File: config.mk
export PLATFORM = asap7
export DESIGN_NAME = if_fetch_unit
export DESIGN_NICKNAME = d
export VERILOG_FILES = /design/src/rtl/if_fetch_unit_pkg.sv /design/src/rtl/if_sync_fifo.sv /design/src/rtl/if_fetch_unit.sv
export SDC_FILE = /design/constraint.sdc
export NUM_CORES = 1
export LEC_CHECK = 0
export BUFFER_PORTS_ARGS = -buffer_cell BUFx2_ASAP7_75t_R
export CORE_UTILIZATION = 50
export CORNER = BC
export CTS_BUF_LIST = BUFx16f_ASAP7_75t_R
export CTS_CLUSTER_SIZE = 30
export DETAILED_ROUTE_END_ITERATION = 10
export HOLD_SLACK_MARGIN = 6.0
export PLACE_DENSITY = 0.72
export SYNTH_ARGS = -nofsm -noshare
export SYNTH_HDL_FRONTEND = slang
export SYNTH_SLANG_ARGS = --single-unit
File: constraint.sdc
# times in ps, capacitances in fF
create_clock -name clk -period 416 [get_ports clk]
set_input_delay 0 -clock clk [delete_from_list [all_inputs] [get_ports clk]]
set_output_delay 0 -clock clk [all_outputs]
set_load 5 [all_outputs]
File: src/rtl/if_fetch_unit_pkg.sv
// if_fetch_unit_pkg: shared widths, constants and the prefetch entry type.
// Rev 1.0
`default_nettype none

package if_fetch_unit_pkg;

  localparam int WORD_LEN = 32;
  localparam logic [WORD_LEN-1:0] NOP_INSTR = 32'h0000_0013;
  localparam logic [WORD_LEN-1:0] RESET_PC_DEFAULT = 32'h0000_0000;

  typedef struct packed {
    logic [WORD_LEN-1:0] pc;
    logic [WORD_LEN-1:0] instr;
  } fetch_entry_t;

endpackage

`default_nettype wire

File: src/rtl/if_sync_fifo.sv
// if_sync_fifo: small synchronous FIFO with flush; push and pop may coincide when full.
// Rev 1.0
`default_nettype none

module if_sync_fifo #(
  parameter int WIDTH = 32,
  parameter int DEPTH = 2
) (
  input  logic                     clk,
  input  logic                     rstn,
  input  logic                     push,
  input  logic                     pop,
  input  logic                     clear,
  output logic                     full,
  output logic                     empty,
  output logic [$clog2(DEPTH):0]   count,
  input  logic [WIDTH-1:0]         din,
  output logic [WIDTH-1:0]         dout
);

  localparam int AW = $clog2(DEPTH);
  localparam int CW = AW + 1;

  logic [WIDTH-1:0] mem [DEPTH];
  logic [AW-1:0]    wr_ptr;
  logic [AW-1:0]    rd_ptr;
  logic             do_push;
  logic             do_pop;

  assign full    = (count == CW'(DEPTH));
  assign empty   = (count == '0);
  assign do_pop  = pop && !empty;
  assign do_push = push && (!full || do_pop);
  assign dout    = mem[rd_ptr];

  always_ff @(posedge clk or negedge rstn) begin
    if (!rstn) begin
      wr_ptr <= '0;
      rd_ptr <= '0;
      count  <= '0;
    end else if (clear) begin
      wr_ptr <= '0;
      rd_ptr <= '0;
      count  <= '0;
    end else begin
      if (do_push) wr_ptr <= (wr_ptr == AW'(DEPTH - 1)) ? '0 : wr_ptr + AW'(1);
      if (do_pop)  rd_ptr <= (rd_ptr == AW'(DEPTH - 1)) ? '0 : rd_ptr + AW'(1);
      count <= count + CW'(do_push) - CW'(do_pop);
    end
  end

  // Storage needs no reset: count gates every read of it.
  always_ff @(posedge clk) begin
    if (do_push && !clear) mem[wr_ptr] <= din;
  end

endmodule

`default_nettype wire

File: src/rtl/if_fetch_unit.sv
// if_fetch_unit: sequential instruction fetch with prefetch buffer, stall and redirect.
// Rev 1.0
`default_nettype none

module if_fetch_unit #(
  parameter int                     WORD_LEN        = if_fetch_unit_pkg::WORD_LEN,
  parameter logic [WORD_LEN-1:0]    RESET_PC        = if_fetch_unit_pkg::RESET_PC_DEFAULT,
  parameter int                     PF_DEPTH        = 2,
  parameter int                     MAX_OUTSTANDING = 2
) (
  input  logic                clk,
  input  logic                rstn,
  input  logic                freeze,
  input  logic                redirect,
  input  logic [WORD_LEN-1:0] redirect_pc,
  output logic                imem_req_valid,
  input  logic                imem_req_ready,
  output logic [WORD_LEN-1:0] imem_req_addr,
  input  logic                imem_rsp_valid,
  input  logic [WORD_LEN-1:0] imem_rsp_data,
  output logic [WORD_LEN-1:0] pc_out,
  output logic [WORD_LEN-1:0] instruction_out,
  output logic                fetch_valid
);

  import if_fetch_unit_pkg::*;

  localparam int OW = $clog2(MAX_OUTSTANDING) + 1;
  localparam int PW = $clog2(PF_DEPTH) + 1;
  localparam int SW = ((OW > PW) ? OW : PW) + 1;

  logic [WORD_LEN-1:0] fetch_pc;
  logic [OW-1:0]       outstanding;
  logic [OW-1:0]       discard;
  logic                running;
  logic [PW-1:0]       pf_count;
  logic                pf_full;
  logic                pf_empty;
  logic                pf_pop;
  logic                pcq_full;
  logic                pcq_empty;
  logic [WORD_LEN-1:0] pcq_dout;
  logic [SW-1:0]       occupancy;
  logic                issue;
  logic                rsp_take;
  logic                rsp_drop;
  logic                rsp_keep;
  fetch_entry_t        pf_din;
  fetch_entry_t        pf_dout;

  // Reserve buffer space for every live request so responses can always land.
  assign occupancy      = SW'(pf_count) + SW'(outstanding) - SW'(discard);
  assign imem_req_valid = running && !redirect && !pcq_full && !pf_full
                          && (occupancy < SW'(PF_DEPTH));
  assign imem_req_addr  = fetch_pc;
  assign issue          = imem_req_valid && imem_req_ready;

  assign rsp_take = imem_rsp_valid && !pcq_empty;
  assign rsp_drop = rsp_take && (redirect || (discard != '0));
  assign rsp_keep = rsp_take && !rsp_drop;

  assign pf_din.pc    = pcq_dout;
  assign pf_din.instr = imem_rsp_data;

  assign fetch_valid     = !pf_empty;
  assign pc_out          = fetch_valid ? pf_dout.pc : '0;
  assign instruction_out = fetch_valid ? pf_dout.instr : NOP_INSTR;
  assign pf_pop          = fetch_valid && !freeze;

  always_ff @(posedge clk or negedge rstn) begin
    if (!rstn) begin
      fetch_pc <= RESET_PC;
      discard  <= '0;
      running  <= 1'b0;
    end else begin
      running <= 1'b1;
      if (redirect) begin
        fetch_pc <= redirect_pc;
        discard  <= outstanding - OW'(rsp_take);
      end else begin
        if (issue)    fetch_pc <= fetch_pc + WORD_LEN'(4);
        if (rsp_drop) discard  <= discard - OW'(1);
      end
    end
  end

  // Queue depth doubles as the outstanding-request count.
  if_sync_fifo #(
    .WIDTH (WORD_LEN),
    .DEPTH (MAX_OUTSTANDING)
  ) u_pc_queue (
    .clk   (clk),
    .rstn  (rstn),
    .push  (issue),
    .pop   (rsp_take),
    .clear (1'b0),
    .full  (pcq_full),
    .empty (pcq_empty),
    .count (outstanding),
    .din   (fetch_pc),
    .dout  (pcq_dout)
  );

  if_sync_fifo #(
    .WIDTH ($bits(fetch_entry_t)),
    .DEPTH (PF_DEPTH)
  ) u_prefetch (
    .clk   (clk),
    .rstn  (rstn),
    .push  (rsp_keep),
    .pop   (pf_pop),
    .clear (redirect),
    .full  (pf_full),
    .empty (pf_empty),
    .count (pf_count),
    .din   (pf_din),
    .dout  (pf_dout)
  );

endmodule

`default_nettype wire

File: asap7_excerpts/config.mk
# From asap7/config.mk (excerpt)
# A value set with ?= is a default, which the design's own settings replace.
export DONT_USE_CELLS          = *x1p*_ASAP7* *xp*_ASAP7*
export DONT_USE_CELLS          += SDF* ICG*
export PLACE_DENSITY ?= 0.60
export MIN_ROUTING_LAYER       ?= M2
export MIN_CLK_ROUTING_LAYER   ?= M4
export MAX_ROUTING_LAYER       ?= M7
File: asap7_excerpts/tech.lef
# From asap7/lef/asap7_tech_1x_201209.lef (excerpt)
LAYER M2
  TYPE ROUTING ;
  DIRECTION HORIZONTAL ;
  WIDTH 0.018 ;
  PITCH 0.045 0.036 ;
END M2
LAYER M3
  TYPE ROUTING ;
  DIRECTION VERTICAL ;
  PITCH 0.036 ;
  WIDTH 0.018 ;
END M3
LAYER M4
  TYPE ROUTING ;
  DIRECTION HORIZONTAL ;
  PITCH 0.048 ;
  WIDTH 0.024 ;
END M4
LAYER M5
  TYPE ROUTING ;
  DIRECTION VERTICAL ;
  PITCH 0.048 ;
  WIDTH 0.024 ;
END M5
LAYER M6
  TYPE ROUTING ;
  DIRECTION HORIZONTAL ;
  PITCH 0.064 ;
  WIDTH 0.032 ;
END M6
LAYER M7
  TYPE ROUTING ;
  DIRECTION VERTICAL ;
  PITCH 0.064 ;
  WIDTH 0.032 ;
  TYPE ROUTING ;
  DIRECTION VERTICAL ;
END M7
# From asap7/lef/asap7sc7p5t_28_R_1x_220121a.lef (excerpt)
SITE asap7sc7p5t
  CLASS CORE ;
  SIZE 0.054 BY 0.270 ;
END asap7sc7p5t
File: asap7_excerpts/setRC.tcl
# From asap7/setRC.tcl (excerpt)
# Resistance in kohm and capacitance in fF, per um of wire. Final timing uses extracted values instead.
set_layer_rc -layer M2 -resistance 4.62311E-02 -capacitance 1.84542E-01
set_layer_rc -layer M3 -resistance 3.63251E-02 -capacitance 1.53955E-01
set_layer_rc -layer M4 -resistance 2.03083E-02 -capacitance 1.89434E-01
set_layer_rc -layer M5 -resistance 1.93005E-02 -capacitance 1.71593E-01
set_layer_rc -layer M6 -resistance 1.18619E-02 -capacitance 1.76146E-01
set_layer_rc -layer M7 -resistance 1.25311E-02 -capacitance 1.47030E-01
set_wire_rc -signal -resistance 3.23151E-02 -capacitance 1.73323E-01
set_wire_rc -clock -resistance 5.13971E-02 -capacitance 1.44549E-01
File: asap7_excerpts/cells.lib
/* Parts of the Liberty data used for synthesis and timing (excerpt, values as in the source). It
   holds, for a selection of cell families, the type with the most total area after synthesis (run
   1). Some cells of the worst setup path after synthesis (run 1) are included. Delay tables are
   given for some arcs of that path, cut to the rows and columns near its slews and loads. Of an
   arc's conditions, only those that set its delay on the path are kept. All files have the units
   and conditions of the first. Other cells, attributes and tables are omitted. */
/* asap7/lib/NLDM/asap7sc7p5t_INVBUF_RVT_FF_nldm_220122.lib.gz */
library (asap7sc7p5t_INVBUF_RVT_FF_nldm_211120) {
  delay_model : table_lookup;
  capacitive_load_unit (1,ff);
  leakage_power_unit : "1pW";
  time_unit : "1ps";
  voltage_unit : "1V";
  nom_temperature : 0;
  nom_voltage : 0.77;
  operating_conditions (PVT_0P77V_0C) {
    process : 1;
    temperature : 0;
    voltage : 0.77;
  }
  lu_table_template (delay_template_7x7_x1) {
    variable_1 : input_net_transition;
    variable_2 : total_output_net_capacitance;
  }
  cell (BUFx2_ASAP7_75t_R) {
    area : 0.0729;
    pin (Y) {
      direction : output;
      function : "A";
      max_capacitance : 92.16;
      timing () {
        related_pin : "A";
        timing_sense : positive_unate;
        timing_type : combinational;
        cell_rise (delay_template_7x7_x1) {
          index_1 ("5, 10, 20, 40, 80");
          index_2 ("5.76, 11.52");
          values ( \
            "19.2469, 27.0069", \
            "20.7855, 28.5441", \
            "23.4934, 31.2509", \
            "27.2907, 35.1222", \
            "32.3042, 40.0777" \
          );
        }
      }
    }
    pin (A) {
      direction : input;
      capacitance : 0.577042;
    }
  }
  cell (INVx2_ASAP7_75t_R) {
    area : 0.05832;
    pin (Y) {
      direction : output;
      function : "!A";
      max_capacitance : 92.16;
      timing () {
        related_pin : "A";
        timing_sense : negative_unate;
        timing_type : combinational;
        cell_fall (delay_template_7x7_x1) {
          index_1 ("10, 20, 40, 80");
          index_2 ("2.88, 5.76");
          values ( \
            "7.70026, 11.1566", \
            "9.84565, 14.151", \
            "12.6278, 18.3764", \
            "15.9492, 23.5895" \
          );
        }
      }
    }
    pin (A) {
      direction : input;
      capacitance : 1.32045;
    }
  }
}
/* asap7/lib/NLDM/asap7sc7p5t_OA_RVT_FF_nldm_211120.lib.gz */
library (asap7sc7p5t_OA_RVT_FF_nldm_211120) {
  lu_table_template (delay_template_7x7_x1) {
    variable_1 : input_net_transition;
    variable_2 : total_output_net_capacitance;
  }
  cell (OA21x2_ASAP7_75t_R) {
    area : 0.10206;
    leakage_power () {
      value : 118.393;
    }
    pin (Y) {
      direction : output;
      function : "(A1 * B) + (A2 * B)";
      max_capacitance : 92.16;
      timing () {
        related_pin : "A2";
        timing_sense : positive_unate;
        timing_type : combinational;
        cell_rise (delay_template_7x7_x1) {
          index_1 ("10, 20, 40, 80");
          index_2 ("1.44, 2.88");
          values ( \
            "16.5926, 19.1316", \
            "19.3188, 21.8512", \
            "23.0486, 25.6471", \
            "27.9889, 30.6304" \
          );
        }
      }
    }
    pin (A1) {
      direction : input;
      capacitance : 0.618357;
    }
    pin (A2) {
      direction : input;
      capacitance : 0.64849;
    }
    pin (B) {
      direction : input;
      capacitance : 0.636321;
    }
  }
}
/* asap7/lib/NLDM/asap7sc7p5t_SIMPLE_RVT_FF_nldm_211120.lib.gz */
library (asap7sc7p5t_SIMPLE_RVT_FF_nldm_250407) {
  lu_table_template (delay_template_7x7) {
    variable_1 : input_net_transition;
    variable_2 : total_output_net_capacitance;
  }
  cell (AND3x1_ASAP7_75t_R) {
    area : 0.08748;
    pin (Y) {
      direction : output;
      function : "(A * B * C)";
      max_capacitance : 46.08;
      timing () {
        related_pin : "C";
        timing_sense : positive_unate;
        timing_type : combinational;
        cell_rise (delay_template_7x7) {
          index_1 ("20, 40");
          index_2 ("0.72, 1.44");
          values ( \
            "19.0026, 21.6116", \
            "20.7297, 23.4116" \
          );
        }
      }
    }
    pin (A) {
      direction : input;
      capacitance : 0.653322;
    }
    pin (B) {
      direction : input;
      capacitance : 0.612447;
    }
    pin (C) {
      direction : input;
      capacitance : 0.645417;
    }
  }
  cell (FAx1_ASAP7_75t_R) {
    area : 0.20412;
    pin (CON) {
      direction : output;
      function : "(!A * !B) + (!A * !CI) + (!B * !CI)";
      max_capacitance : 46.08;
      timing () {
        related_pin : "CI";
        timing_sense : negative_unate;
        timing_type : combinational;
        when : "(!A * B)";
        cell_rise (delay_template_7x7) {
          index_1 ("5, 10, 20");
          index_2 ("0.72, 1.44, 2.88");
          values ( \
            "13.4748, 17.357, 24.9282", \
            "14.9002, 18.8075, 26.4331", \
            "17.9819, 21.8717, 29.5052" \
          );
        }
      }
    }
    pin (SN) {
      direction : output;
      function : "(A * B * !CI) + (A * !B * CI) + (!A * B * CI) + (!A * !B * !CI)";
      max_capacitance : 46.08;
      timing () {
        related_pin : "CI";
        timing_sense : positive_unate;
        timing_type : combinational;
        when : "(A * !B)";
        cell_rise (delay_template_7x7) {
          index_1 ("10, 20");
          index_2 ("0.72, 1.44, 2.88");
          values ( \
            "26.6817, 35.5693, 53.0608", \
            "29.3073, 38.3929, 56.0334" \
          );
        }
      }
    }
    pin (A) {
      direction : input;
      capacitance : 2.04328;
    }
    pin (B) {
      direction : input;
      capacitance : 2.24198;
    }
    pin (CI) {
      direction : input;
      capacitance : 1.65129;
    }
  }
  cell (NAND2x1_ASAP7_75t_R) {
    area : 0.08748;
    cell_leakage_power : 73.0228;
    leakage_power () {
      value : 73.0228;
    }
    pin (Y) {
      direction : output;
      function : "(!A) + (!B)";
      max_capacitance : 46.08;
    }
    pin (A) {
      direction : input;
      capacitance : 1.07898;
    }
    pin (B) {
      direction : input;
      capacitance : 1.08055;
    }
  }
}
/* asap7/lib/NLDM/asap7sc7p5t_SEQ_RVT_FF_nldm_220123.lib */
library (asap7sc7p5t_SEQ_RVT_FF_nldm_220123) {
  lu_table_template (delay_template_7x7) {
    variable_1 : input_net_transition;
    variable_2 : total_output_net_capacitance;
  }
  cell (DFFASRHQNx1_ASAP7_75t_R) {
    area : 0.37908;
    pin (QN) {
      direction : output;
      function : "IQN";
      max_capacitance : 46.08;
      timing () {
        related_pin : "CLK";
        timing_sense : non_unate;
        timing_type : rising_edge;
        cell_rise (delay_template_7x7) {
          index_1 ("5, 10");
          index_2 ("0.72, 1.44, 2.88");
          values ( \
            "36.9439, 40.4758, 46.3054", \
            "38.459, 42.001, 47.8334" \
          );
        }
      }
    }
    pin (CLK) {
      direction : input;
      capacitance : 0.503152;
    }
    pin (D) {
      direction : input;
      capacitance : 0.623429;
    }
    pin (RESETN) {
      direction : input;
      capacitance : 0.802909;
    }
    pin (SETN) {
      direction : input;
      capacitance : 1.16446;
    }
    ff (IQN,IQNN) {
      clear : "!SETN";
      clocked_on : "CLK";
      next_state : "!D";
      preset : "!RESETN";
    }
  }
  cell (DFFHQNx1_ASAP7_75t_R) {
    area : 0.2916;
    leakage_power () {
      value : 150.698;
    }
    pin (QN) {
      direction : output;
      function : "IQN";
      max_capacitance : 46.08;
    }
    pin (CLK) {
      direction : input;
      capacitance : 0.52201;
    }
    pin (D) {
      direction : input;
      capacitance : 0.62135;
    }
    ff (IQN,IQNN) {
      clocked_on : "CLK";
      next_state : "!D";
    }
  }
}
## Word-level counts from Yosys, hierarchy flattened

Memories as Yosys holds them, arrays and structs flattened.
Cells that the tools add are included.
W data, S select, Z words.

| word-level totals | value |
|---|---|
| bits in writable memories | 192 |
| bits of input ports | 70 |
| logic and storage cells | 77 |
| bits in registers | 43 |
| output and inout bits | 98 |
| memories kept | 2 |

Memories:

| name | words | width | rd ports | clocked after Yosys merged registers in | wr ports | RTL line | source |
|---|---|---|---|---|---|---|---|
| u_prefetch.mem | 2 | 64 | 1 | 0 | 1 | if_sync_fifo.sv:24 | `logic [WIDTH-1:0] mem [DEPTH];` |
| u_pc_queue.mem | 2 | 32 | 1 | 0 | 1 | if_sync_fifo.sv:24 |  |

| cells by class | value |
|---|---|
| $add $sub $neg | 13 |
| mux-type cells | 19 |
| reductions and logical operators | 31 |
| eq/ne operators | 2 |
| magnitude comparators | 1 |

Operators by type and width:

| kind | count |
|---|---|
| $mux W32 | 4 |
| $add A32 B3 Y32 const B | 1 |
| $logic_and A1 B1 Y1 | 14 |
| $mux W1 | 12 |
| $reduce_bool A2 Y1 | 5 |
| $logic_not A1 Y1 | 7 |
| $mux W2 | 3 |
| $sub A2 B1 Y2 | 3 |
| $add A1 B1 Y1 const B | 4 |
| $add A2 B1 Y2 | 2 |
| $eq A2 B2 Y1 const B | 2 |
| $logic_not A2 Y1 | 2 |
| $add A2 B2 Y3 | 1 |
| $logic_or A1 B1 Y1 | 3 |
| $lt A3 B2 Y1 const B | 1 |
| $sub A3 B2 Y3 | 1 |
| $sub A2 B1 Y2 const B | 1 |

## Longest topological paths before layout

Gate-level depths: netlist (run 1).

| depth | value |
|---|---|
| depth after elaboration | 10 |
| mapped depth | 13 |
| mapped depth without buffers | 9 |

## Hierarchy

A second synthesis (run 1) with hierarchy kept.

| unflattened totals | value |
|---|---|
| cells, all modules | 1364 |
| area, all modules | 175.762 sq um |

Modules (own cells, without submodules):

| module | seq. area each (sq um) | instances | area an instance (sq um) | cells each |
|---|---|---|---|---|
| if_sync_fifo at u_prefetch | 38.841 | 1 | 89.200 | 665 |
| if_sync_fifo at u_pc_queue | 20.179 | 1 | 46.773 | 377 |
| if_fetch_unit | 13.268 | 1 | 39.789 | 322 |

## Least setup slack after synthesis (run 1)

OpenSTA, ideal clock, no wires.

| timing | value |
|---|---|
| path type | register -> register |
| from | reg u_prefetch.count[1] |
| to | mem u_pc_queue.mem[2][30] (netlist: u_pc_queue.mem[1][30]) |
| clock period less this slack | 306.4 ps |
| cell stages (with the launch flop) | 11 |
| required time | 400.9 ps |
| path buffers | 3 |
| path slack | 109.6 ps |
| data arrival time | 291.3 ps |
| cells stage by stage | DFFASRHQNx1 -> BUFx2 -> INVx2 -> FAx1 -> INVx1 -> FAx1 -> AND3x1 -> AND3x1 -> BUFx2 -> BUFx2 -> OA21x2 |

| on the way | value |
|---|---|
| word-level cells in the longest chain between the ends | 8 |

Ends and longest elaborated chain:

| item | RTL line | source |
|---|---|---|
| start, declared | if_sync_fifo.sv:16 | `output logic [$clog2(DEPTH):0] count,` |
| start signal, assigned | if_sync_fifo.sv:48 | `count <= count + CW'(do_push) - CW'(do_pop);` |
| $add A2 B2 Y3 or $eq A2 B2 Y1 (tied branches) | if_fetch_unit.sv:52, if_sync_fifo.sv:30 |  |
| $sub A3 B2 Y3 or $logic_not A1 Y1 (tied branches) | if_fetch_unit.sv:52, if_fetch_unit.sv:53 |  |
| $lt A3 B2 Y1 or $logic_and A1 B1 Y1 (tied branches) | if_fetch_unit.sv:54, if_fetch_unit.sv:53 |  |
| $logic_and A1 B1 Y1 * | if_fetch_unit.sv:54 | `&& (occupancy < SW'(PF_DEPTH));` |
| $logic_and A1 B1 Y1 * | if_fetch_unit.sv:56 | `assign issue = imem_req_valid && imem_req_ready;` |
| $logic_and A1 B1 Y1 * | if_sync_fifo.sv:33 | `assign do_push = push && (!full \|\| do_pop);` |
| $mux W1 * | if_sync_fifo.sv:54 | `if (do_push && !clear) mem[wr_ptr] <= din;` |
| $mux W1 (implied by the code) * | if_sync_fifo.sv:54 |  |
| end, declared | if_sync_fifo.sv:24 |  |

Mark *: on every way between the ends. The rest lies on a longest branch, timed or not.

## Worst setup path after layout (run 1)

| timing | value |
|---|---|
| from | reg u_prefetch.count[1] |
| to | reg fetch_pc[24] (netlist: imem_req_addr[24]) |

| on the way | value |
|---|---|
| word-level cells in the longest chain between the ends | 6 |

Ends and longest elaborated chain:

| item | RTL line | source |
|---|---|---|
| $add A2 B2 Y3 or $eq A2 B2 Y1 (tied branches) | if_fetch_unit.sv:52, if_sync_fifo.sv:30 |  |
| $sub A3 B2 Y3 or $logic_not A1 Y1 (tied branches) | if_fetch_unit.sv:52, if_fetch_unit.sv:53 |  |
| $lt A3 B2 Y1 or $logic_and A1 B1 Y1 (tied branches) | if_fetch_unit.sv:54, if_fetch_unit.sv:53 |  |
| $logic_and A1 B1 Y1 * | if_fetch_unit.sv:54 |  |
| $logic_and A1 B1 Y1 * | if_fetch_unit.sv:56 |  |
| $reduce_bool A2 Y1 (no line) * | - |  |
| end signal, assigned | if_fetch_unit.sv:78 | `fetch_pc <= redirect_pc;` |
| end signal, assigned | if_fetch_unit.sv:81 | `if (issue) fetch_pc <= fetch_pc + WORD_LEN'(4);` |
| end, declared | if_fetch_unit.sv:32 | `logic [WORD_LEN-1:0] fetch_pc;` |

Marked as above.
A chain may end at the register's enable or synchronous reset.

## The excerpt's cells in the synthesized netlist (run 1)

Instances and area:

| library cell | count | area of all instances (sq um) |
|---|---|---|
| DFFHQNx1 | 192 | 55.987 |
| NAND2x1 | 200 | 17.496 |
| DFFASRHQNx1 | 43 | 16.300 |
| OA21x2 | 136 | 13.880 |
| BUFx2 | 66 | 4.811 |
| AND3x1 | 12 | 1.050 |
| FAx1 | 2 | 0.408 |
| INVx2 | 2 | 0.117 |
| types not in the excerpt (38) | 602 | 52.750 |
| total | 1255 | 162.800 |

## Worst setup path after synthesis (run 1), arc by arc

OpenSTA, ideal clock, no wires.

| start of the path | value |
|---|---|
| path type | register -> register |
| clock arrival at the launching flip-flop | 0.0 ps |

Arcs:

| library cell | pins | edge in and out | input slew (ps) | load (fF) | arc delay (ps) | arrival at the output (ps) |
|---|---|---|---|---|---|---|
| DFFASRHQNx1 | CLK to QN | rise to rise | 0.0 | 0.58 | 34.7 | 34.7 |
| BUFx2 | A to Y | rise to rise | 12.5 | 6.33 | 22.2 | 56.9 |
| INVx2 | A to Y | rise to fall | 21.7 | 3.77 | 11.5 | 68.4 |
| FAx1 | CI to CON | fall to rise | 14.1 | 1.08 | 18.1 | 86.5 |
| FAx1 | CON to SN | rise to fall | 31.8 | 0.68 | 12.5 | 99.0 |
| INVx1 | A to Y | fall to rise | 20.7 | 1.65 | 12.4 | 111.3 |
| FAx1 | CI to SN | rise to rise | 15.2 | 2.72 | 52.7 | 164.0 |
| AND3x1 | A to Y | rise to rise | 59.1 | 3.56 | 34.7 | 198.7 |
| AND3x1 | C to Y | rise to rise | 26.1 | 0.58 | 19.0 | 217.7 |
| BUFx2 | A to Y | rise to rise | 9.0 | 7.78 | 23.2 | 240.9 |
| BUFx2 | A to Y | rise to rise | 25.9 | 9.93 | 30.2 | 271.1 |
| OA21x2 | A2 to Y | rise to rise | 32.4 | 0.62 | 20.2 | 291.3 |

| at the end point | value |
|---|---|
| data arrival time | 291.3 ps |
| required time | 400.9 ps |
| path slack | 109.6 ps |

==> flow_summary.json, run 1 <==
{
  "status": "complete, no violations",
  "final_cells": 1854,
  "arrival_ps": 403,
  "postRouteAntennaNets": 0,
  "synth.cell_area_sq_um": 163,
  "synthFlopType": "DFFHQNx1",
  "area_delta_synth_final_pct": 25.1,
  "clk_pin_slew_ps": 14,
  "layout.nets": 1786,
  "rsz0062_at_grt": "no",
  "grt.overflow.total": 0,
  "p_clk_share_pct": 17.0,
  "cts_tree": "done",
  "drv_cap": 0,
  "min_path_type": "in -> async",
  "viasPerCell": 6.69,
  "yosys_register_bits": 235,
  "grt_pass1_wl_microns": 5480,
  "p_comb_share_pct": 36.7,
  "fillCellCount": 1587,
  "cts_resized": 0,
  "die_area_sq_um": 402,
  "relSlewSlack_pct": 48.4,
  "pin_count": 168,
  "place_ws_ps": 69.4,
  "p_leak_uw": 0.122,
  "cellPowerDensity_mw_per_mm2": 19100,
  "yosysSeqAreaShare_pct": 44.4,
  "dr.first_iter.drc_count": 261,
  "vias": 12400,
  "dp_cells": 1525,
  "grt_max_degree": 68,
  "hpwl_microns": 2140,
  "diodes": 0,
  "ir_worst_vdd_mv": 5.35,
  "grt_pass1_vias": 11300,
  "cts-buffers-inserted": 14,
  "ys_async_sr_fraction_pct": 18.3,
  "avgRoutedWirePerCell_microns": 1.83,
  "drive_above_1_share_pct": 44.9,
  "required_ps": 454,
  "cts_hold_buf": 305,
  "root_buffer": "BUFx16f",
  "cts_setup_buffers": 0,
  "hold_viol": 0,
  "placementRows": 66,
  "tns_ps": 0,
  "drc": 0,
  "syn_area_per_cell_sq_um": 0.130,
  "h-tree-depth": 1,
  "routed_wl_microns": 3400,
  "crit_type": "reg -> reg",
  "cts.path.max_buffers": 3,
  "max_freq_ghz": 2.74,
  "endpoint_kind": "flop",
  "core_sq_um": 320,
  "min_period_over_period_pct": 87.7,
  "crit_path_start_kind": "flop",
  "clock_latency_ps": 55,
  "setup_viol": 0,
  "clock-sinks": 235,
  "fin_ws_ps": 51.3,
  "sw_frac_of_total_pct": 31.5,
  "final_cell_mix": "BUFx2 (472), NAND2x1 (200), DFFHQNx1 (192), INVx1 (145), OA21x2 (136)",
  "final_common_cell": "BUFx2",
  "grt.total_usage_pct": 10.0,
  "worstPathMaxFanout": 32,
  "routabilityCongestion": 0.543,
  "yosys_warnings": 1,
  "p_seq_share_pct": 46.2,
  "port_buffers": 167,
  "internal_power_uw": 2670,
  "dr.pass1.iters": 4,
  "fin_crit_ps": 365,
  "dieHeight_microns": 20.0,
  "initial_core_util_pct": 50.8,
  "yosysUniqueCellTypes": 46,
  "worst_slew_pin_slew_ps": 165,
  "die_w_microns": 20.0,
  "power_switching_uw": 1230,
  "synthCells": 1255,
  "fin_skew_ps": 5.43,
  "maxSlewViolCount": 0
}
-- sequential cells by signal (all words and copies together), names as in the netlist --
signal             cells
u_pc_queue.count       2
u_pc_queue.wr_ptr      1
running                1
u_pc_queue.rd_ptr      1
imem_req_addr         32
u_prefetch.mem       128
u_prefetch.count       2
u_prefetch.wr_ptr      1
u_pc_queue.mem        64
discard                2
u_prefetch.rd_ptr      1
-- cells in the mapped netlist (all sizes together) (3+ instances only) --
cell / number / area, sq um
AO22: 3 / 0.394
OA21: 136 / 13.9
BUF: 91 / 7.23
NAND2: 200 / 17.5
AO32: 6 / 0.700
OR3: 26 / 2.43
AND5: 3 / 0.350
XNOR2: 7 / 1.12
AND4: 5 / 0.510
INV: 143 / 6.28
OR4: 13 / 1.37
DFFASRHQN: 43 / 16.3
AO21: 127 / 11.1
OA211: 66 / 7.70
OR2: 9 / 0.816
NOR2: 105 / 9.19
DFFHQN: 192 / 56.0
NOR3: 4 / 0.642
AND3: 12 / 1.05
OAI21: 8 / 0.933
OR5: 6 / 0.714
AOI21: 5 / 0.583
AND2: 19 / 1.66
AO221: 9 / 1.33
-- worst paths after layout --
| path | start | end | slack, ps | cells after the start |
|---|---|---|---|---|
| setup / recovery | u_prefetch.count[1]$_DFF_PN0_ | imem_req_addr[24]$_DFFE_PN0P_ | 51 | 10 |
| hold / removal | rstn | imem_req_addr[25]$_DFFE_PN0P_ | 4 | 4 |
| setup reg to reg | u_prefetch.count[1]$_DFF_PN0_ | imem_req_addr[24]$_DFFE_PN0P_ | 51 | 10 |
| hold reg to reg | u_prefetch.mem[0][39]$_DFFE_PP_ | u_prefetch.mem[0][39]$_DFFE_PP_ | 46 | 2 |
| max in group asynchronous | rstn | imem_req_addr[3]$_DFFE_PN0P_ | 375 | 4 |
| min in group clk | imem_rsp_data[28] | u_prefetch.mem[1][28]$_DFFE_PP_ | 9 | 6 |
-- power groups by stage --
stage                     sequential, uW  clock [uW]  combinational (uW)
after floorplan                     1790           0                1180
after global placement              1820           0                1270
after detailed placement            1830           0                1280
after CTS                           1800         671                1420
after global routing                1820         690                1500
final                               1800         665                1430
-- stage by stage --
stage	cell area (sq um)	utilization, %	hold WS (ps)	power [uW]
6_report	204	63.6	3.65	3900
5_1_grt	204	63.6	6.05	4020
4_1_cts	204	63.6	6.16	3890
3_5_place_dp	176	54.9	13.3	3110
3_3_place_gp	176	54.9	13.2	3090
2_1_floorplan	165	-	-16.9	2970
-- layout make-up --
| type | count | area [sq um] | area share [%] |
|---|---|---|---|
| Multi-Input combinational cell | 785 | 77.3 | 37.9 |
| Sequential cell | 235 | 72.3 | 35.5 |
| Timing Repair Buffer | 491 | 36.5 | 17.9 |
| Inverter | 143 | 6.28 | 3.08 |
| Clock buffer | 16 | 5.13 | 2.52 |
| Tap cell | 132 | 3.85 | 1.89 |
| Tie cell | 44 | 1.92 | 0.945 |
| Clock inverter | 8 | 0.481 | 0.236 |
-- per-layer routing --
layer / GRT usage (%) / routed length, microns / vias up
M7: 0 / 0 / -
M6: 0 / 0 / 0
M1: - / - / 4995
M4: 2.14 / 355 / 87
M5: 1.57 / 73 / 0
M3: 20.1 / 1610 / 707
M2: 25.0 / 1360 / 6605
-- cells by family after synthesis --
group,count (synthesis),synth area share [%]
and+or+nand+nor,404,22.5
AOI/OAI and AO/OA,370,23.7
DFF,235,44.4
buffers and inverters,234,8.30
xor gates and xnor gates,9,0.887
adders and majority gates,2,0.251
other,1,0.0269
-- critical path: stages, from the launching register on --
cell and delay [ps]:
DFFASRHQNx1 62, INVx2 19, FAx1 34, INVx1 13, FAx1 58, AND3x1 37
AND2x2 51, AO32x1 27, BUFx2 14, AO21x1 11, BUFx2 13
No activity file was read; power rests on OpenSTA's default activity.
==> run 2: changes to the inputs <==
--- a/config.mk
+++ b/config.mk
@@ -13,6 +13,7 @@
 export DETAILED_ROUTE_END_ITERATION = 10
 export HOLD_SLACK_MARGIN = 6.0
 export PLACE_DENSITY = 0.72
+export REMOVE_ABC_BUFFERS = 1
 export SYNTH_ARGS = -nofsm -noshare
 export SYNTH_HDL_FRONTEND = slang
 export SYNTH_SLANG_ARGS = --single-unit
==> constraint.sdc (replaced) <==
# times in ps, capacitances in fF
create_clock -name clk -period 416 [get_ports clk]
set_input_delay 83.2 -clock clk [delete_from_list [all_inputs] [get_ports clk]]
set_output_delay 83.2 -clock clk [all_outputs]
set_load 5 [all_outputs]
==> run 2 against run 1 <==
Wire length fell by 7.4%. Sequential power barely moved. Sequential share of layout area grew 4.3 points. Die area unchanged. Via count fell by 11%. Clock power fell by 3.2%. Final cell count shrank 17%. Non-clock buffer count shrank 307. Power decreased by 4.4%. Final area down 11%. Critical path type is now reg -> out.
==> flow_summary.json, run 2 (synthesis results as in run 1) <==
{
  "cts_tree": "done",
  "startpoint": "u_pc_queue.count[1]$_DFF_PN0_",
  "dp_cells": 1523,
  "port_buffers": 167,
  "min_path_cells": 3,
  "critPathMostFrequentCell": "FAx1",
  "setup_viol": 0,
  "crit_type": "reg -> out",
  "grt_pass1_wl_microns": 4910,
  "arrival_ps": 303,
  "cellPowerDensity_mw_per_mm2": 20500,
  "maxSlewViolCount": 0,
  "pin_count": 168,
  "drc": 0,
  "hpwl_microns": 2170,
  "hp-start": "redirect_pc[12]",
  "grt.overflow.total": 0,
  "postRouteAntennaNets": 0,
  "relSlewSlack_pct": 47.8,
  "fin_ws_ps": 29.5,
  "clk_pin_slew_ps": 13,
  "fillCellCount": 1774,
  "area_delta_synth_final_pct": 11.6,
  "worst_slew_pin_slew_ps": 167,
  "dieHeight_microns": 20.0,
  "hold_viol": 0,
  "diodes": 0,
  "grt.total_usage_pct": 9.16,
  "die_area_sq_um": 402,
  "critical_path.cell_chain": "INVx2, FAx1, INVx1, FAx1, XNOR2x2, AOI221x1, AND3x1, BUFx2",
  "ff2ff_path_depth": 9,
  "rsz0062_at_grt": "no",
  "r2r-start": "u_pc_queue.count[1]$_DFF_PN0_",
  "ir_worst_vdd_mv": 6.50,
  "clock-sinks": 235,
  "hold_slack_ps": 40.8,
  "grt_pass1_vias": 9778,
  "place_ws_ps": 68.2,
  "final_cell_mix": "NAND2x1 (200), DFFHQNx1 (192), BUFx2 (167), INVx1 (147), OA21x2 (136)",
  "min_path_type": "in -> reg",
  "fin_crit_ps": 387,
  "viasPerCell": 7.10,
  "r2r_slack_ps": 60,
  "die_w_microns": 20.0,
  "min_period_over_period_pct": 92.9,
  "avgRoutedWirePerCell_microns": 2.03,
  "cp_slowest_cell": "DFFASRHQNx1",
  "fin_skew_ps": 6.95,
  "vias": 11000,
  "critPathMaxStageDelay_ps": 60,
  "cts-buffers-inserted": 14,
  "clock_latency_ps": 55,
  "max_freq_ghz": 2.59,
  "worstPathMaxFanout": 8,
  "cts_setup_buffers": 0,
  "cts.path.max_buffers": 3,
  "drv_cap": 0,
  "dr.pass1.iters": 4,
  "grt_max_degree": 74,
  "top_register": "u_prefetch.mem",
  "h-tree-depth": 1,
  "initial_core_util_pct": 50.8,
  "largest_reg_flops": 128,
  "core_sq_um": 320,
  "routabilityCongestion": 0.547,
  "status": "complete, no violations",
  "final_cells": 1547,
  "drive_above_1_share_pct": 32.8,
  "tns_ps": 0,
  "final_common_cell": "NAND2x1",
  "placementRows": 66,
  "required_ps": 333,
  "p_total_uw": 3730,
  "root_buffer": "BUFx16f",
  "endpoint_kind": "primary output",
  "cts_hold_buf": 0,
  "cts_resized": 0,
  "layout.nets": 1479,
  "p_leak_uw": 0.109,
  "dr.first_iter.drc_count": 243,
  "routed_wl_microns": 3150,
  "crit_path_start_kind": "flop"
}
## run 2: changes by cell type in the layout (fill, tap and decap cells not counted), sizes merged
cell	delta
BUF	-308
INV	+1
## run 2: cell type report
type,count,area (sq um),area share (%)
multi-input combinational,785,77.3,42.5
sequential,235,72.3,39.8
timing repair buffer,184,14.8,8.13
inverter,143,6.28,3.46
clock buffer,15,4.81,2.65
tap,132,3.85,2.12
tie,44,1.92,1.06
clock inverter,9,0.525,0.289
## run 2: final timing paths
path,end
max in group asynchronous,imem_req_addr[3]$_DFFE_PN0P_
worst max-delay path,imem_req_valid
worst min-delay path,imem_req_addr[12]$_DFFE_PN0P_
worst min register to register,u_prefetch.mem[0][51]$_DFFE_PP_
worst max register to register,u_pc_queue.mem[0][29]$_DFFE_PP_
min in group asynchronous,imem_req_addr[19]$_DFFE_PN0P_
## run 2: layer usage
layer	GRT usage [%]	wire length [microns]
M3	17.9	1440
M5	1.65	78
M7	0	0
M4	2.45	309
M2	22.8	1310
M6	0	0
## run 2: metrics by stage
| step | instance area (sq um) | util, % |
|---|---|---|
| final | 182 | 56.7 |
| after floorplan | 157 | - |
| after detailed placement | 176 | 55.0 |
| after CTS | 182 | 56.7 |
| after global routing | 182 | 56.7 |
| after global placement | 176 | 55.0 |
## run 2: critical path, delay by kind of cell, from the launching register on
family,cells,cell delay [ps]
AOI/OAI and AO/OA,1,27
xor gates and xnor gates,1,30
adders and majority gates,2,50
buffers and inverters,3,55
DFF,1,60
and+or+nand+nor,1,27
## run 2: power breakdown
| part | switching (uW) | internal, uW | leakage [uW] | total, uW |
|---|---|---|---|---|
| Combinational | 574 | 705 | 0.0708 | 1280 |
| Sequential | 298 | 1500 | 0.0327 | 1800 |
| Clock | 306 | 338 | 0.00519 | 644 |
| Total | 1180 | 2550 | 0.109 | 3730 |
==> run 3: changes to the inputs <==
--- a/config.mk
+++ b/config.mk
@@ -6,13 +6,13 @@
 export NUM_CORES = 1
 export LEC_CHECK = 0
 export BUFFER_PORTS_ARGS = -buffer_cell BUFx2_ASAP7_75t_R
-export CORE_UTILIZATION = 50
+export CORE_UTILIZATION = 43
 export CORNER = BC
 export CTS_BUF_LIST = BUFx16f_ASAP7_75t_R
 export CTS_CLUSTER_SIZE = 30
 export DETAILED_ROUTE_END_ITERATION = 10
 export HOLD_SLACK_MARGIN = 6.0
-export PLACE_DENSITY = 0.72
+export PLACE_DENSITY = 0.64
 export REMOVE_ABC_BUFFERS = 1
 export SYNTH_ARGS = -nofsm -noshare
 export SYNTH_HDL_FRONTEND = slang
==> run 3 against run 2 <==
Utilization decreased by 7.7 points. Final area grew 0.14%. Largest cell class unchanged. Die area grew 15%. Via count decreased by 0.70%. Worst setup slack worse by 0.96 ps. Combinational power about the same. Sequential power is essentially flat. Register-to-register slack improved by 4 ps. Wire length is 5.6% higher. Highest routed layer unchanged. First-iteration DRC count down 15%.
==> flow_summary.json, run 3 (synthesis results as in run 1) <==
{
  "critPathMaxStageDelay_ps": 61,
  "grt_max_degree": 95,
  "crit_path_start_kind": "flop",
  "hold_path_end": "imem_req_addr[13]$_DFFE_PN0P_",
  "routed_wl_microns": 3320,
  "routabilityCongestion": 0.552,
  "rsz0062_at_grt": "no",
  "area_delta_synth_final_pct": 11.8,
  "vias": 10900,
  "root_buffer": "BUFx16f",
  "grt.total_usage_pct": 8.58,
  "grt_pass1_vias": 10100,
  "r2r_slack_ps": 64,
  "critical_path.cell_chain": "INVx2, FAx1, INVx1, FAx1, XNOR2x2, AOI221x1, AND3x1, BUFx2",
  "pin_count": 168,
  "arrival_ps": 304,
  "grt_pass1_wl_microns": 5170,
  "hpwl_microns": 2290,
  "top_register": "u_prefetch.mem",
  "max_freq_ghz": 2.58,
  "crit_type": "reg -> out",
  "hp-start": "redirect_pc[13]",
  "final_common_cell": "NAND2x1",
  "clock-sinks": 235,
  "min_path_type": "in -> reg",
  "maxSlewViolCount": 0,
  "fin_crit_ps": 388,
  "multi_input_area_sq_um": 77.3,
  "relSlewSlack_pct": 30.9,
  "r2r_end": "imem_req_addr[31]$_DFFE_PN0P_",
  "min_path_cells": 3,
  "placementRows": 71,
  "dieHeight_microns": 21.5,
  "cts_hold_buf": 0,
  "initial_core_util_pct": 43.8,
  "cp_slowest_cell": "DFFASRHQNx1",
  "drc": 0,
  "avgRoutedWirePerCell_microns": 2.13,
  "critPathMostFrequentCell": "FAx1",
  "status": "complete, no violations",
  "fillCellCount": 1988,
  "core_sq_um": 372,
  "cts.path.max_buffers": 3,
  "diodes": 0,
  "viasPerCell": 6.98,
  "drv_cap": 0,
  "r2r-start": "u_pc_queue.count[1]$_DFF_PN0_",
  "h-tree-depth": 1,
  "die_w_microns": 21.5,
  "cts_resized": 0,
  "endpoint_kind": "primary output",
  "p_leak_uw": 0.109,
  "setup_viol": 0,
  "clock_latency_ps": 55,
  "postRouteAntennaNets": 0,
  "cts-buffers-inserted": 14,
  "required_ps": 333,
  "dr.first_iter.drc_count": 206,
  "clk_pin_slew_ps": 15,
  "die_area_sq_um": 460,
  "grt.overflow.total": 0,
  "layout.area.seq_sq_um": 72.3,
  "dr.pass1.iters": 4,
  "p_total_uw": 3720,
  "worst_slew_pin_slew_ps": 221,
  "place_ws_ps": 70.9,
  "cellPowerDensity_mw_per_mm2": 20500,
  "port_buffers": 167,
  "min_period_over_period_pct": 93.1,
  "cts_tree": "done",
  "ir_worst_vdd_mv": 5.02,
  "hold_viol": 0,
  "cts_setup_buffers": 0,
  "layout.nets": 1485,
  "tns_ps": 0,
  "final_cell_mix": "NAND2x1 (200), DFFHQNx1 (192), BUFx2 (167), INVx1 (145), OA21x2 (136)",
  "worstPathMaxFanout": 8,
  "drive_above_1_share_pct": 33.2,
  "largest_reg_flops": 128,
  "final_core_util_pct": 49.0,
  "fin_skew_ps": 6.31,
  "ff2ff_path_depth": 8,
  "fin_ws_ps": 28.5
}
## run 3: cell count changes in the layout (fill, tap and decap cells not counted)
cell    previous run  this run
INVx2              2         5
INVx6              1         0
BUFx3              8        13
BUFx24             2         0
BUFx6f             7        10
INVx1            147       145
## run 3: critical path: cells and delay by family (launching register included)
kind | cells | cell delay, ps
AOI/OAI and AO/OA | 1 | 26
xor gates and xnor gates | 1 | 30
adders and majority gates | 2 | 51
DFF | 1 | 60
and+or+nand+nor | 1 | 26
buffers and inverters | 3 | 56
## run 3: worst max-delay path by stage
| stage | depth (start not counted) | startpoint | slack (ps) | endpoint |
|---|---|---|---|---|
| 2_1_floorplan | 5 | u_pc_queue.count[0]$_DFF_PN0_ | -93 | u_prefetch.mem[1][0]$_DFFE_PP_ |
| 6_report | 8 | u_pc_queue.count[1]$_DFF_PN0_ | 28 | imem_req_valid |
| 4_1_cts | 8 | u_pc_queue.count[1]$_DFF_PN0_ | 28 | imem_req_valid |
| 3_3_place_gp | 8 | u_pc_queue.count[1]$_DFF_PN0_ | 72 | u_pc_queue.mem[1][26]$_DFFE_PP_ |
| 5_1_grt | 8 | u_prefetch.count[1]$_DFF_PN0_ | 16 | imem_req_valid |
| 3_5_place_dp | 8 | u_pc_queue.count[1]$_DFF_PN0_ | 71 | u_pc_queue.mem[1][22]$_DFFE_PP_ |
## run 3: report_power, final
group / internal [uW] / switching [uW]
combinational: 706 / 586
clock: 336 / 307
sequential: 1500 / 285
total: 2550 / 1180
## run 3: per-layer routing
| layer | GRT usage (%) | wire [microns] |
|---|---|---|
| M2 | 20.3 | 1380 |
| M3 | 18.0 | 1600 |
| M4 | 1.98 | 255 |
| M5 | 1.27 | 80 |
| M6 | 0 | 0 |
| M7 | 0 | 0 |
## run 3: final cells by class
| cell class | count | area share (%) |
|---|---|---|
| clock inverter | 9 | 0.272 |
| multi-input combinational | 785 | 42.5 |
| inverter | 143 | 3.45 |
| tap | 142 | 2.28 |
| timing repair buffer | 190 | 8.12 |
| sequential | 235 | 39.7 |
| tie | 44 | 1.06 |
| clock buffer | 15 | 2.64 |
## run 3: per-stage QoR
step	std cells	hold WS, ps	cell area (sq um)
after floorplan	1207	44.4	157
after global placement	1539	45.1	177
after detailed placement	1539	45.4	177
after CTS	1563	38.4	182
after global routing	1563	39.7	182
final	1563	42.2	182
